`config.mk`:
```
export PLATFORM = ihp-sg13g2
export DESIGN_NAME = and2_fault_responder
export DESIGN_NICKNAME = d
export VERILOG_FILES = /design/src/rtl/and2_fault_responder.sv
export SDC_FILE = /design/constraint.sdc
export NUM_CORES = 1
export LEC_CHECK = 0
export BUFFER_PORTS_ARGS = -buffer_cell sg13g2_buf_2
export CAP_MARGIN = 20
export CORE_UTILIZATION = 48
export CTS_CLUSTER_SIZE = 6
export DETAILED_ROUTE_END_ITERATION = 6
export HOLD_SLACK_MARGIN = 0.06
export PLACE_DENSITY = 0.77
export SLEW_MARGIN = 25
export SYNTH_ARGS = -nofsm -noshare
export SYNTH_HDL_FRONTEND = slang
export SYNTH_SLANG_ARGS = --single-unit
export TNS_END_PERCENT = 30
```
`constraint.sdc`:
```
create_clock -name clk -period 0.9 [get_ports clk]
set_input_delay 0.045 -clock clk [delete_from_list [all_inputs] [get_ports clk]]
set_output_delay 0.045 -clock clk [all_outputs]
set_load 0.02 [all_outputs]
```
`src/rtl/and2_fault_responder.sv`:
```
// and2_fault_responder: device-side responder for two-input AND stuck-at experiments.
// Vectors enter over valid/ready. The programmed stuck-at faults on A, B and Z are
// applied at accept, and the faulty and fault-free results travel down a LATENCY-deep
// pipeline to the response port.
module and2_fault_responder #(
    parameter int LATENCY = 2
) (
    input  logic       clk,
    input  logic       rst,
    input  logic       cfg_we,
    input  logic [5:0] cfg_data,
    output logic       cfg_rejected,
    output logic [5:0] fault_cfg,
    input  logic       vec_valid,
    output logic       vec_ready,
    input  logic       vec_a,
    input  logic       vec_b,
    output logic       rsp_valid,
    input  logic       rsp_ready,
    output logic       rsp_a,
    output logic       rsp_b,
    output logic       rsp_z,
    output logic       rsp_ideal_z,
    output logic       rsp_mismatch,
    output logic       busy,
    output logic [7:0] vec_count,
    output logic [7:0] mismatch_count
);

    // Handshake rules: a vector transfers on a rising edge where vec_valid & vec_ready,
    // a response transfers on a rising edge where rsp_valid & rsp_ready; while valid is
    // high and the transfer has not happened, the payload on that side stays stable.

    typedef struct packed {
        logic valid;
        logic a;
        logic b;
        logic z;
        logic ideal;
    } stage_t;

    stage_t             r_stage [LATENCY];
    logic [5:0]         r_fault_cfg;
    logic               r_cfg_rejected;
    logic [7:0]         r_vec_count;
    logic [7:0]         r_mismatch_count;

    logic [LATENCY-1:0] w_valid_vec;
    stage_t             w_last;
    stage_t             w_new;
    logic               w_stall;
    logic               w_vec_fire;
    logic               w_rsp_fire;
    logic               w_busy;
    logic               w_cfg_ok;
    logic               w_eff_a;
    logic               w_eff_b;
    logic               w_z;

    // 01 forces 0, 10 forces 1, 00 and the reserved 11 pass the value through.
    function automatic logic apply_fault(input logic value, input logic [1:0] code);
        case (code)
            2'b01:   return 1'b0;
            2'b10:   return 1'b1;
            default: return value;
        endcase
    endfunction

    assign w_last     = r_stage[LATENCY-1];
    assign w_stall    = w_last.valid & ~rsp_ready;
    assign w_vec_fire = vec_valid & ~w_stall;
    assign w_rsp_fire = w_last.valid & rsp_ready;
    assign w_busy     = |w_valid_vec;
    // A write may only land when nothing is in flight and no vector enters this cycle,
    // so a configuration can never change underneath an accepted vector.
    assign w_cfg_ok   = cfg_we & ~w_busy & ~w_vec_fire;

    // Faults are applied at accept time, which snapshots the configuration per vector.
    assign w_eff_a = apply_fault(vec_a, r_fault_cfg[1:0]);
    assign w_eff_b = apply_fault(vec_b, r_fault_cfg[3:2]);
    assign w_z     = apply_fault(w_eff_a & w_eff_b, r_fault_cfg[5:4]);

    // Build the head-stage payload; an empty slot carries all zeros.
    always_comb begin
        w_new = '0;
        if (vec_valid) begin
            w_new.valid = 1'b1;
            w_new.a     = w_eff_a;
            w_new.b     = w_eff_b;
            w_new.z     = w_z;
            w_new.ideal = vec_a & vec_b;
        end
    end

    for (genvar g = 0; g < LATENCY; g++) begin : g_stage
        assign w_valid_vec[g] = r_stage[g].valid;
        if (g == 0) begin : g_head
            // Head stage: capture the incoming vector unless the pipeline is stalled.
            always_ff @(posedge clk) begin
                if (rst) begin
                    r_stage[0] <= '0;
                end else if (!w_stall) begin
                    r_stage[0] <= w_new;
                end
            end
        end else begin : g_body
            // Body stage: advance from the previous stage; every stage holds on a stall.
            always_ff @(posedge clk) begin
                if (rst) begin
                    r_stage[g] <= '0;
                end else if (!w_stall) begin
                    r_stage[g] <= r_stage[g-1];
                end
            end
        end
    end

    // Configuration register, refusal pulse and saturating event counters.
    always_ff @(posedge clk) begin
        if (rst) begin
            r_fault_cfg      <= '0;
            r_cfg_rejected   <= 1'b0;
            r_vec_count      <= '0;
            r_mismatch_count <= '0;
        end else begin
            r_cfg_rejected <= cfg_we & ~w_cfg_ok;
            if (w_cfg_ok) begin
                r_fault_cfg <= cfg_data;
            end
            if (w_vec_fire && (r_vec_count != 8'hFF)) begin
                r_vec_count <= r_vec_count + 8'd1;
            end
            if (w_rsp_fire && (w_last.z != w_last.ideal) && (r_mismatch_count != 8'hFF)) begin
                r_mismatch_count <= r_mismatch_count + 8'd1;
            end
        end
    end

    assign vec_ready      = ~w_stall;
    assign rsp_valid      = w_last.valid;
    assign rsp_a          = w_last.a;
    assign rsp_b          = w_last.b;
    assign rsp_z          = w_last.z;
    assign rsp_ideal_z    = w_last.ideal;
    assign rsp_mismatch   = w_last.z ^ w_last.ideal;
    assign busy           = w_busy;
    assign fault_cfg      = r_fault_cfg;
    assign cfg_rejected   = r_cfg_rejected;
    assign vec_count      = r_vec_count;
    assign mismatch_count = r_mismatch_count;

endmodule
```
==> reports/qor.json, run 1 <==
{
  "antenna_cells_inserted": {"value": 0},
  "final_layout_size_suffix_gt1_share": {"value": 22.65, "unit": "%"},
  "r2r-start": {"value": "r_stage[1][0]"},
  "timing.hold.worst.class": {"value": "in -> reg"},
  "syn_area_per_cell": {"value": 17.17, "unit": "um^2"},
  "design.final.nets": {"value": 317},
  "cp-end-kind": {"value": "flip-flop"},
  "yosysWarningCount": {"value": 1},
  "synthCells": {"value": 177},
  "drc": {"value": 0},
  "max_freq": {"value": 1.026, "unit": "GHz"},
  "initial_utilization": {"value": 50.76, "unit": "%"},
  "synth_largest_type_area_fraction": {"value": 53.20, "unit": "%"},
  "termination_of_the_worst_setup_path": {"value": "mismatch_count[1]"},
  "critical_path_slowest_stage_cell": {"value": "sg13g2_dfrbpq_2"},
  "insertion_delay": {"value": 0.22, "unit": "ns"},
  "fanout_violations": {"value": 0},
  "tns": {"value": -0.2010, "unit": "ns"},
  "final.fill_count": {"value": 295},
  "fin_cells": {"value": 309},
  "finish.utilization": {"value": 70.73, "unit": "%"},
  "critPathLaunch": {"value": "r_stage[1][0]"},
  "drt_iter0_drc": {"value": 85},
  "route.detailed.wl_per_inst": {"value": 19.19, "unit": "um"},
  "final_min_period_over_clock_period": {"value": 108.3, "unit": "%"},
  "library_cell_with_the_largest_summed_area_after_synthesis": {"value": "sg13g2_dfrbpq_1"},
  "unrepaired_setup_endpoints_after_global_routing": {"value": "true"},
  "min_period": {"value": 0.9750, "unit": "ns"},
  "outcome": {"value": "finished, violations left"},
  "leakage": {"value": 132.5, "unit": "nW"},
  "synth_seq_cells": {"value": 33},
  "clock_sinks": {"value": 33},
  "worst-r2r-setup-slack": {"value": -0.07, "unit": "ns"},
  "synth_sequential_area_ratio": {"value": 53.20, "unit": "%"},
  "via_per_inst": {"value": 5.133},
  "maxCapViolCount": {"value": 0},
  "tritoncts": {"value": "built"},
  "grt.overflow.total": {"value": 0},
  "vias": {"value": 1586},
  "cts.root.buffer_cell": {"value": "sg13g2_buf_4"},
  "worst_slew_margin_rel": {"value": 93.16, "unit": "%"},
  "placed_cell_area": {"value": 3854, "unit": "um^2"},
  "critical_path.cell_chain": {"value": "buf_1 > nand2b_1 > a221oi_1 > buf_2 > nand2_2 > mux2_1"},
  "pin_count_of_the_biggest_net_entering_global_routing": {"value": 9},
  "grt_first_pass_wirelength": {"value": 9648, "unit": "um"},
  "first_global_vias": {"value": 1616},
  "num_io_pins": {"value": 44},
  "hold_ws": {"value": 0.08069, "unit": "ns"},
  "floorplan.core_area": {"value": 5988, "unit": "um^2"},
  "clock_tree.htree_level_count": {"value": 3},
  "synthesis.area": {"value": 3039, "unit": "um^2"},
  "routed_wl": {"value": 5929, "unit": "um"},
  "initial_antenna_violation_count": {"value": 0},
  "ir_worst_vdd": {"value": 5350, "unit": "uV"},
  "floorplan.die.width": {"value": 114.6, "unit": "um"},
  "criticalPathCategory": {"value": "reg -> reg"},
  "detailedPlace.worstSlack": {"value": -0.06203, "unit": "ns"},
  "drt_first_pass_iters": {"value": 4},
  "placementRows": {"value": 20},
  "reg2reg_depth": {"value": 6},
  "dp.final_hpwl": {"value": 4376, "unit": "um"},
  "cts_made_buffers": {"value": 9},
  "area_delta_synth_final": {"value": 39.34, "unit": "%"},
  "floorplan.die_area": {"value": 13130, "unit": "um^2"},
  "die_height": {"value": 114.6, "unit": "um"},
  "clock-skew-final": {"value": 0.002449, "unit": "ns"},
  "worst-path-max-fanout": {"value": 4},
  "path_clk_slew": {"value": 0.04, "unit": "ns"},
  "stdcell_area": {"value": 4235, "unit": "um^2"},
  "tap-cell-count": {"value": 0},
  "final_antenna_net_count": {"value": 0},
  "grtUsageTotal": {"value": 6.921, "unit": "%"},
  "io_buffer_count": {"value": 43},
  "violations": {"value": "setup timing"},
  "startpoint_type": {"value": "flip-flop"},
  "design_power_total": {"value": 3.026, "unit": "mW"},
  "yosys-top-cells-area": {"value": "sg13g2_dfrbpq_1 (53%), sg13g2_a21oi_1 (6.0%), sg13g2_mux2_1 (5.4%)"},
  "fin_worst_setup_slack": {"value": -0.07499, "unit": "ns"},
  "routabilityCongestion": {"value": 0.5080},
  "placed_instances": {"value": 281},
  "synth_cell_type_count": {"value": 30},
  "final_hold_viol_count": {"value": 0},
  "r2r-end": {"value": "mismatch_count[1]"},
  "maxSlewViolCount": {"value": 0},
  "worst_ep_required_time": {"value": 1.00, "unit": "ns"},
  "ctsLongestPathBuffers": {"value": 2},
  "power_density": {"value": 714.6, "unit": "nW/um^2"},
  "worst-slew-pin-transition": {"value": 0.1715, "unit": "ns"},
  "finalSetupViolCount": {"value": 7},
  "crit_path_max_incr_delay": {"value": 0.20, "unit": "ns"},
  "critPathArrivalTime": {"value": 1.08, "unit": "ns"}
}
synthesized netlist by cell type:
cell type        number
sg13g2_inv_4          1
sg13g2_and4_1         9
sg13g2_a21oi_1       20
sg13g2_a221oi_1       1
sg13g2_nor4_1         1
sg13g2_xnor2_1        1
sg13g2_a22oi_1        2
sg13g2_and2_1         5
sg13g2_dfrbpq_1      33
sg13g2_buf_2          1
sg13g2_nor2_1        12
sg13g2_and3_1         4
sg13g2_nor3_1        11
sg13g2_inv_1          9
sg13g2_nand3b_1       1
sg13g2_a21o_1         1
sg13g2_buf_1          4
sg13g2_nor2b_1       12
sg13g2_nand2b_1       4
sg13g2_and4_2         1
sg13g2_or2_1          1
sg13g2_o21ai_1        2
sg13g2_nand3_1        5
sg13g2_nand4_1        3
sg13g2_buf_8          1
sg13g2_xor2_1         1
sg13g2_tiehi          1
sg13g2_buf_4          2
sg13g2_mux2_1         9
sg13g2_nand2_1       19
cell families after synthesis:
family	synth area share, %
simple gates	27.11
buf+inv	4.955
compound gates	8.177
xor+xnor	0.9552
other cells	0.2388
flops	53.20
mux	5.373
worst max-delay path, delay by kind of cell (launching register included):
kind | cells | cell delay [ns]
buffers and inverters | 2 | 0.22
flip-flops | 1 | 0.20
AND/OR/NAND/NOR | 2 | 0.14
AO/OA/AOI/OAI | 1 | 0.18
multiplexers | 1 | 0.14
sequential cells by signal, indices dropped and copies added (netlist names):
signal	count
r_stage	10
mismatch_count	8
vec_count	8
fault_cfg	6
cfg_rejected	1
power by group:
part	switching, mW	internal [mW]
clock	0.351	0.389
combinational	0.118	0.117
sequential	0.0189	2.03
cell usage in the layout (no fill, tap or decap), types with 5 or more instances in the layout:
master / n
sg13g2_mux2_1: 9
sg13g2_inv_1: 16
sg13g2_buf_2: 45
sg13g2_dfrbpq_1: 29
sg13g2_nand3_1: 5
sg13g2_and4_1: 8
sg13g2_a21oi_1: 20
sg13g2_tiehi: 33
sg13g2_dlygate4sd3_1: 5
sg13g2_buf_1: 37
sg13g2_buf_4: 11
sg13g2_and2_1: 5
sg13g2_nand2_1: 18
sg13g2_nor3_1: 10
sg13g2_nor2_1: 11
sg13g2_nor2b_1: 11
what timing repair did:
item                                   4_1_cts  5_1_grt
hold buffers                                 5        0
cloned                                       0        0
pin swaps                                    5        9
setup buffers                                3        4
resized for setup                            3       12
endpoints found under the hold margin        4        0
setup endpoints to repair                   10       30
how the worst min path moves through the flow:
stage / startpoint / endpoint / slack, ns / cells after the start
after floorplan: vec_valid / r_stage[0][4] / 0.15 / 2
after global placement: rst / mismatch_count[2] / 0.24 / 2
after detailed placement: rst / mismatch_count[2] / 0.25 / 2
after CTS: cfg_data[2] / fault_cfg[2] / 0.07 / 3
after global routing: cfg_data[3] / fault_cfg[3] / 0.06 / 3
final: cfg_data[3] / fault_cfg[3] / 0.08 / 3
routing by layer:
layer	up-vias	global-route usage [%]	routed length, um
Metal1	865	-	-
Metal2	685	18.12	3193
Metal5	-	0	21
Metal3	34	10.47	2589
Metal4	2	0	125
cell type report:
type | count | area [um^2] | share of cell area (%)
clock buffers | 9 | 130.6 | 3.085
clock inverters | 7 | 38.10 | 0.8997
inverters | 10 | 59.88 | 1.414
multi-input cells | 125 | 1285 | 30.33
flip-flops and latches | 33 | 1624 | 38.35
tie cells | 33 | 239.5 | 5.656
repair buffers | 92 | 858.2 | 20.27
Note: power is estimated with default switching activity, not from simulation.
==> inputs of run 2 (changes only) <==
- ABC_AREA: not set -> 1
==> run 2 against run 1 <==
Cell area up 2.8%. Via count fell by 2.5%. Critical path type unchanged. Area after synthesis decreased by 2.5%. Highest routed layer is now Metal4. The run still ends with setup timing unresolved.
==> reports/qor.json, run 2 <==
{
  "fanout_violations": {"value": 0, "change": "unchanged"},
  "tritoncts": {"value": "built"},
  "drt_iter0_drc": {"value": 53, "change": "-38%"},
  "worst_slew_margin_rel": {"value": 92.74, "unit": "%", "change": "-0.42 points"},
  "antenna_cells_inserted": {"value": 0, "change": "unchanged"},
  "layout_commonest_cell": {"value": "sg13g2_buf_2"},
  "tap-cell-count": {"value": 0, "change": "unchanged"},
  "max_flop_register": {"value": "r_stage"},
  "library_cell_with_the_largest_summed_area_after_synthesis": {"value": "sg13g2_dfrbpq_1"},
  "die_height": {"value": 113.6, "unit": "um", "change": "-0.88%"},
  "termination_of_the_worst_setup_path": {"value": "mismatch_count[3]"},
  "fin_worst_setup_slack": {"value": -0.09624, "unit": "ns", "change": "-0.02124 ns"},
  "outcome": {"value": "finished, violations left"},
  "placementRows": {"value": 20, "change": "unchanged"},
  "floorplan.core_area": {"value": 5915, "unit": "um^2", "change": "-1.2%"},
  "worst-path-max-fanout": {"value": 6, "change": "+2"},
  "min_period": {"value": 0.9962, "unit": "ns", "change": "+0.02124 ns"},
  "design_power_total": {"value": 3.096, "unit": "mW", "change": "+2.3%"},
  "drc": {"value": 0, "change": "unchanged"},
  "grt.overflow.total": {"value": 0, "change": "unchanged"},
  "criticalPathCategory": {"value": "reg -> reg"},
  "reg2reg_depth": {"value": 8, "change": "+2"},
  "area_delta_synth_final": {"value": 46.91, "unit": "%"},
  "switchingPower": {"value": 0.5431, "unit": "mW", "change": "+11%"},
  "cts.root.buffer_cell": {"value": "sg13g2_buf_4"},
  "design.final.nets": {"value": 339, "change": "+6.9%"},
  "floorplan.die.width": {"value": 113.6, "unit": "um", "change": "-0.88%"},
  "floorplan.die_area": {"value": 12900, "unit": "um^2", "change": "-1.7%"},
  "cts_made_buffers": {"value": 9, "change": "unchanged"},
  "violations": {"value": "setup timing"},
  "final_min_period_over_clock_period": {"value": 110.7, "unit": "%", "change": "+2.4 points"},
  "insertion_delay": {"value": 0.22, "unit": "ns", "change": "about the same"},
  "vias": {"value": 1546, "change": "-2.5%"},
  "routabilityCongestion": {"value": 0.4999, "change": "-1.6%"},
  "p_comb_share": {"value": 8.8, "unit": "%", "change": "+1.0 points"},
  "worst_ep_required_time": {"value": 1.00, "unit": "ns", "change": "about the same"},
  "unrepaired_setup_endpoints_after_global_routing": {"value": "true"},
  "max_freq": {"value": 1.004, "unit": "GHz", "change": "-2.1%"},
  "syn_area_per_cell": {"value": 15.68, "unit": "um^2", "change": "-8.7%"},
  "final_layout_size_suffix_gt1_share": {"value": 30.51, "unit": "%", "change": "+7.9 points"},
  "grtUsageTotal": {"value": 6.799, "unit": "%", "change": "-0.12 points"},
  "r2r-end": {"value": "mismatch_count[3]"},
  "yosysWarningCount": {"value": 1, "change": "unchanged"},
  "route.detailed.wl_per_inst": {"value": 17.89, "unit": "um", "change": "-6.8%"},
  "synthMostInstantiatedCell": {"value": "sg13g2_dfrbpq_1"},
  "maxSlewViolCount": {"value": 0, "change": "unchanged"},
  "hold_ws": {"value": 0.09873, "unit": "ns", "change": "+0.01804 ns"},
  "synthCells": {"value": 189, "change": "+6.8%"},
  "via_per_inst": {"value": 4.671, "change": "-9.0%"},
  "synth_largest_type_area_fraction": {"value": 54.56, "unit": "%", "change": "+1.4 points"},
  "io_buffer_count": {"value": 43, "change": "unchanged"},
  "routed_wl": {"value": 5920, "unit": "um", "change": "-0.15%"},
  "timing.hold.worst.class": {"value": "in -> reg"},
  "placed_cell_area": {"value": 3856, "unit": "um^2", "change": "about the same"},
  "worst-r2r-setup-slack": {"value": -0.1, "unit": "ns", "change": "-0.02 ns"},
  "pin_count_of_the_biggest_net_entering_global_routing": {"value": 9, "change": "unchanged"},
  "seq_power_share": {"value": 66.6, "unit": "%", "change": "-1.2 points"},
  "path_clk_slew": {"value": 0.04, "unit": "ns", "change": "about the same"},
  "clock-skew-final": {"value": 0.003249, "unit": "ns", "change": "+0.0007991 ns"},
  "detailedPlace.worstSlack": {"value": -0.09113, "unit": "ns", "change": "-0.02910 ns"},
  "final_antenna_net_count": {"value": 0, "change": "unchanged"},
  "power_density": {"value": 711.4, "unit": "nW/um^2", "change": "-0.46%"},
  "synthesis.area": {"value": 2963, "unit": "um^2", "change": "-2.5%"},
  "ctsLongestPathBuffers": {"value": 2, "change": "unchanged"},
  "synthFlopType": {"value": "sg13g2_dfrbpq_1"},
  "grt_first_pass_wirelength": {"value": 9547, "unit": "um", "change": "-1.0%"},
  "clock_sinks": {"value": 33, "change": "unchanged"},
  "synth_cell_type_count": {"value": 24, "change": "-20%"},
  "final_hold_viol_count": {"value": 0, "change": "unchanged"},
  "ir_worst_vdd": {"value": 8425, "unit": "uV", "change": "+57%"},
  "dp.final_hpwl": {"value": 4367, "unit": "um", "change": "-0.21%"},
  "stdcell_area": {"value": 4353, "unit": "um^2", "change": "+2.8%"},
  "critPathLaunch": {"value": "mismatch_count[2]"},
  "cp-end-kind": {"value": "flip-flop"},
  "initial_utilization": {"value": 50.09, "unit": "%", "change": "-0.67 points"},
  "layout.cells.most_common_list": {"value": "sg13g2_buf_2 (46), sg13g2_buf_1 (36), sg13g2_inv_1 (34), sg13g2_tiehi (33), sg13g2_dfrbpq_1 (29)"},
  "drt_first_pass_iters": {"value": 4, "change": "unchanged"},
  "largest_register_ff_count": {"value": 10, "change": "unchanged"},
  "initial_antenna_violation_count": {"value": 0, "change": "unchanged"},
  "clock_power_share": {"value": 24.6, "unit": "%", "change": "about the same"},
  "r2r-start": {"value": "mismatch_count[2]"},
  "ys_top_cells_by_count": {"value": "sg13g2_dfrbpq_1 (33), sg13g2_inv_1 (30), sg13g2_nand2_1 (24), sg13g2_o21ai_1 (20), sg13g2_a21oi_1 (18)"},
  "leakage": {"value": 123.2, "unit": "nW", "change": "-7.0%"},
  "power_switching_share": {"value": 17.54, "unit": "%", "change": "+1.4 points"},
  "num_io_pins": {"value": 44, "change": "unchanged"},
  "clock_tree.htree_level_count": {"value": 3, "change": "unchanged"},
  "internal-power": {"value": 2.553, "unit": "mW", "change": "+0.61%"},
  "critPathArrivalTime": {"value": 1.09, "unit": "ns", "change": "about the same"},
  "worst-slew-pin-transition": {"value": 0.1819, "unit": "ns", "change": "+0.01041 ns"},
  "startpoint_type": {"value": "flip-flop"},
  "first_global_vias": {"value": 1645, "change": "+1.8%"},
  "maxCapViolCount": {"value": 0, "change": "unchanged"},
  "synth_sequential_area_ratio": {"value": 54.56, "unit": "%", "change": "+1.4 points"},
  "synth_seq_cells": {"value": 33, "change": "unchanged"},
  "finalSetupViolCount": {"value": 21, "change": "+14"},
  "yosys-top-cells-area": {"value": "sg13g2_dfrbpq_1 (55%), sg13g2_o21ai_1 (6.1%), sg13g2_nand2_1 (5.9%)"}
}
[run 2: cell types whose count changed after synthesis, moves of 6 or more]
cell and change:
sg13g2_mux2_1 -9, sg13g2_and4_1 -9, sg13g2_nor2b_1 -10, sg13g2_nor3_1 -8
sg13g2_inv_1 +21, sg13g2_nand3_1 +6, sg13g2_o21ai_1 +18
[run 2: area by class of cell]
type / instances / area, um^2
fill: 281 / 1562
inverter: 33 / 197.8
timing repair buffer: 98 / 956.2
clock inverter: 7 / 38.10
multi-input combinational: 118 / 1167
tie: 33 / 239.5
sequential: 33 / 1624
clock buffer: 9 / 130.6
[run 2: logic make-up after synthesis]
kind of cell | share of synthesized area [%]
AOI/OAI and AO/OA | 14.45
buffers and inverters | 8.083
xor gates and xnor gates | 3.429
and+or+nand+nor | 19.23
DFF | 54.56
other | 0.2450
[run 2: worst min path at each step]
stage	cells past startpoint	from	slack, ns	endpoint
4_1_cts	2	rst	-0.01	r_stage[1][4]
5_1_grt	4	rst	0.12	r_stage[1][0]
3_3_place_gp	2	cfg_we	0.22	cfg_rejected
6_report	4	rst	0.1	r_stage[1][3]
2_1_floorplan	1	rst	0.10	mismatch_count[0]
3_5_place_dp	2	rst	0.22	r_stage[1][4]
[run 2: worst max-delay path, cell delays in order, from the launching register on]
cell             delay, ns
sg13g2_dfrbpq_1       0.18
sg13g2_nand3_1        0.10
sg13g2_nor2b_1        0.11
sg13g2_nand2_2        0.07
sg13g2_nor2_2         0.07
sg13g2_nand2_2        0.07
sg13g2_nand2_2        0.09
sg13g2_o21ai_1        0.09
sg13g2_nor2_1         0.09
[run 2: through the flow]
stage / cells / setup TNS (ns) / utilization, %
after floorplan: 221 / -1.839 / -
after global placement: 296 / -0.3054 / 65.18
after detailed placement: 296 / -0.9575 / 65.18
after CTS: 330 / -1.113 / 72.64
after global routing: 331 / -2.884 / 73.59
final: 331 / -1.186 / 73.59
[run 2: power by group through the flow]
stage,logic (mW),clock network [mW],registers (mW)
3_5_place_dp,0.239,0,2.09
5_1_grt,0.304,0.847,2.06
3_3_place_gp,0.236,0,2.08
2_1_floorplan,0.109,0,2.11
6_report,0.273,0.761,2.06
4_1_cts,0.265,0.776,2.06
[run 2: what timing repair did]
action | CTS | global route
hold buffers | 9 | 1
hold endpoints to repair | 11 | 3
endpoints found under the setup margin | 22 | 24
setup buffers | 9 | 3
pin swaps | 9 | 9
gates resized for setup | 15 | 10
[run 2: layer usage]
layer   GRT usage (%)  vias up  wire length [um]
Metal1              -      876                 -
Metal2          17.97      654              3401
Metal3          10.16       16              2440
Metal4              0        0                78
Metal5              0        -                 0
==> inputs of run 3 (changes only) <==
- CORE_ASPECT_RATIO: not set -> 0.75
- CORE_MARGIN: not set -> 20
- SKIP_LAST_GASP: not set -> 1
==> run 3 against run 2 <==
The flow still finishes with violations (setup timing). Core utilization down 0.75 points. Combinational power shrank 3%. Count of clock-buffer cells in the layout is the same. Die area increased by 9.5%. Critical path depth decreased by 1. First-iteration DRC count is 11% higher. Power shrank 0.75%. Clock skew about the same. Register-to-register slack worse by 0.02 ns. Critical endpoint is now vec_count[0]. Largest cell class unchanged. Highest routed layer is now Metal5.
==> reports/qor.json, run 3 (synthesis results as in run 2) <==
{
  "r2r-start": {"value": "vec_count[0]"},
  "die_height": {"value": 108.0, "unit": "um", "change": "-4.9%"},
  "floorplan.die.width": {"value": 130.7, "unit": "um", "change": "+15%"},
  "fin_worst_setup_slack": {"value": -0.1168, "unit": "ns", "change": "-0.02052 ns"},
  "fanout_violations": {"value": 0, "change": "unchanged"},
  "min_period": {"value": 1.017, "unit": "ns", "change": "+0.02052 ns"},
  "power_density": {"value": 727.6, "unit": "nW/um^2", "change": "+2.3%"},
  "clock_tree.htree_level_count": {"value": 3, "change": "unchanged"},
  "vias": {"value": 1551, "change": "+0.32%"},
  "dp.final_hpwl": {"value": 4568, "unit": "um", "change": "+4.6%"},
  "outcome": {"value": "finished, violations left"},
  "drt_first_pass_iters": {"value": 5, "change": "+1"},
  "r2r-end": {"value": "vec_count[0]"},
  "worst-r2r-setup-slack": {"value": -0.12, "unit": "ns", "change": "-0.02 ns"},
  "max_flop_register": {"value": "r_stage"},
  "placementRows": {"value": 17, "change": "-15%"},
  "layout_commonest_cell": {"value": "sg13g2_buf_2"},
  "maxSlewViolCount": {"value": 0, "change": "unchanged"},
  "final_min_period_over_clock_period": {"value": 113.0, "unit": "%", "change": "+2.3 points"},
  "reg2reg_depth": {"value": 7, "change": "-1"},
  "antenna_cells_inserted": {"value": 0, "change": "unchanged"},
  "num_io_pins": {"value": 44, "change": "unchanged"},
  "min_delay_path_depth": {"value": 4, "change": "unchanged"},
  "worst-slew-pin-transition": {"value": 0.2039, "unit": "ns", "change": "+0.02201 ns"},
  "drc": {"value": 0, "change": "unchanged"},
  "pin_count_of_the_biggest_net_entering_global_routing": {"value": 9, "change": "unchanged"},
  "insertion_delay": {"value": 0.22, "unit": "ns", "change": "about the same"},
  "floorplan.core_area": {"value": 5799, "unit": "um^2", "change": "-2.0%"},
  "floorplan.die_area": {"value": 14120, "unit": "um^2", "change": "+9.5%"},
  "fin_cells": {"value": 324, "change": "-2.1%"},
  "timing.hold.worst.class": {"value": "in -> reg"},
  "holdCritStartpoint": {"value": "vec_valid"},
  "finalSetupViolCount": {"value": 22, "change": "+4.8%"},
  "clock_sinks": {"value": 33, "change": "unchanged"},
  "route.detailed.wl_per_inst": {"value": 18.77, "unit": "um", "change": "+4.9%"},
  "clock-skew-final": {"value": 0.003561, "unit": "ns", "change": "+0.0003122 ns"},
  "layout.cells.most_common_list": {"value": "sg13g2_buf_2 (44), sg13g2_inv_1 (36), sg13g2_buf_1 (35), sg13g2_tiehi (33), sg13g2_dfrbpq_1 (28)"},
  "tritoncts": {"value": "built"},
  "io_buffer_count": {"value": 43, "change": "unchanged"},
  "tap-cell-count": {"value": 0, "change": "unchanged"},
  "final.fill_count": {"value": 309, "change": "+10%"},
  "final_layout_size_suffix_gt1_share": {"value": 27.16, "unit": "%", "change": "-3.4 points"},
  "via_per_inst": {"value": 4.787, "change": "+2.5%"},
  "grtUsageTotal": {"value": 6.096, "unit": "%", "change": "-0.70 points"},
  "startpoint_type": {"value": "flip-flop"},
  "grt_first_pass_wirelength": {"value": 9547, "unit": "um", "change": "unchanged"},
  "maxCapViolCount": {"value": 0, "change": "unchanged"},
  "worst_ep_required_time": {"value": 1.00, "unit": "ns", "change": "about the same"},
  "worst_slew_margin_rel": {"value": 91.87, "unit": "%", "change": "-0.88 points"},
  "max_freq": {"value": 0.9835, "unit": "GHz", "change": "-2.0%"},
  "drt_iter0_drc": {"value": 59, "change": "+11%"},
  "cts_made_buffers": {"value": 9, "change": "unchanged"},
  "critPathArrivalTime": {"value": 1.12, "unit": "ns", "change": "+0.03 ns"},
  "leakage": {"value": 116.1, "unit": "nW", "change": "-5.8%"},
  "criticalPathCategory": {"value": "reg -> reg"},
  "ctsLongestPathBuffers": {"value": 2, "change": "unchanged"},
  "path_clk_slew": {"value": 0.04, "unit": "ns", "change": "about the same"},
  "ir_worst_vdd": {"value": 9126, "unit": "uV", "change": "+8.3%"},
  "cts.root.buffer_cell": {"value": "sg13g2_buf_4"},
  "tns": {"value": -0.9713, "unit": "ns", "change": "+0.2146 ns"},
  "initial_antenna_violation_count": {"value": 0, "change": "unchanged"},
  "first_global_vias": {"value": 1600, "change": "-2.7%"},
  "grt.overflow.total": {"value": 0, "change": "unchanged"},
  "min_to": {"value": "fault_cfg[5]"},
  "final_antenna_net_count": {"value": 0, "change": "unchanged"},
  "final_hold_viol_count": {"value": 0, "change": "unchanged"},
  "area_delta_synth_final": {"value": 42.56, "unit": "%"},
  "cp-end-kind": {"value": "flip-flop"},
  "placed_instances": {"value": 294, "change": "-0.68%"},
  "violations": {"value": "setup timing"},
  "unrepaired_setup_endpoints_after_global_routing": {"value": "true"},
  "design.final.nets": {"value": 332, "change": "-2.1%"},
  "initial_utilization": {"value": 51.10, "unit": "%", "change": "+1.0 points"},
  "routabilityCongestion": {"value": 0.5263, "change": "+5.3%"},
  "worst-path-max-fanout": {"value": 6, "change": "unchanged"},
  "largest_register_ff_count": {"value": 10, "change": "unchanged"},
  "routed_wl": {"value": 6080, "unit": "um", "change": "+2.7%"}
}
[run 3: changes by cell type in the layout (fill, tap and decap cells not counted), sizes merged]
cell,delta
buf,-7
[run 3: metrics by stage]
step	area [um^2]	power (mW)	worst slack, ns	hold WS (ns)	utilization (%)
2_1_floorplan	3206	2.219	-0.1332	0.1037	-
4_1_cts	4160	3.094	-0.08396	0.07855	71.75
5_1_grt	4224	3.185	-0.2153	0.1019	72.84
6_report	4224	3.073	-0.1168	0.09239	72.84
3_5_place_dp	3807	2.317	-0.1370	0.2275	65.64
3_3_place_gp	3807	2.312	-0.07950	0.2251	65.64
[run 3: final cells by class]
type	count	area [um^2]	area share, %
clock buffers	9	130.6	3.093
tie cells	33	239.5	5.670
multi-input cells	118	1150	27.23
flip-flops and latches	33	1626	38.49
clock inverters	7	38.10	0.9021
repair buffers	91	845.5	20.02
inverters	33	194.1	4.596
[run 3: timing repair]
item | in CTS | in global routing
hold buffers | 10 | 0
endpoints found under the hold margin | 12 | 0
gates resized for setup | 3 | 11
setup endpoints to repair | 22 | 26
setup buffers | 1 | 3
pin swaps | 3 | 5
[run 3: worst max-delay path by stage]
stage / start / endpoint / slack, ns / cells after the start
final: vec_count[0] / vec_count[0] / -0.12 / 7
after global routing: vec_count[0] / vec_count[0] / -0.22 / 7
after CTS: vec_count[0] / vec_count[3] / -0.08 / 7
after detailed placement: vec_count[0] / vec_count[3] / -0.14 / 7
after global placement: vec_count[0] / vec_count[0] / -0.08 / 7
after floorplan: vec_count[0] / vec_count[5] / -0.13 / 7
[run 3: routing by layer]
layer | wire length [um] | global-route usage [%] | vias to the layer above
Metal1 | - | - | 864
Metal2 | 3248 | 15.40 | 659
Metal3 | 2652 | 9.680 | 26
Metal4 | 177 | 0 | 2
Metal5 | 1 | 0 | -
[run 3: worst max-delay path, stage by stage (launching register included)]
cell,delay (ns)
sg13g2_dfrbpq_2,0.19
sg13g2_nand3_1,0.11
sg13g2_nor3_2,0.11
sg13g2_nand4_1,0.12
sg13g2_buf_4,0.12
sg13g2_nand2_2,0.06
sg13g2_nand2_1,0.09
sg13g2_a21oi_2,0.07
[run 3: power breakdown]
part / switching, mW / internal [mW] / total [mW]
Sequential: 0.0157 / 2.05 / 2.06
Clock: 0.357 / 0.389 / 0.746
Combinational: 0.155 / 0.109 / 0.264
Total: 0.528 / 2.54 / 3.07
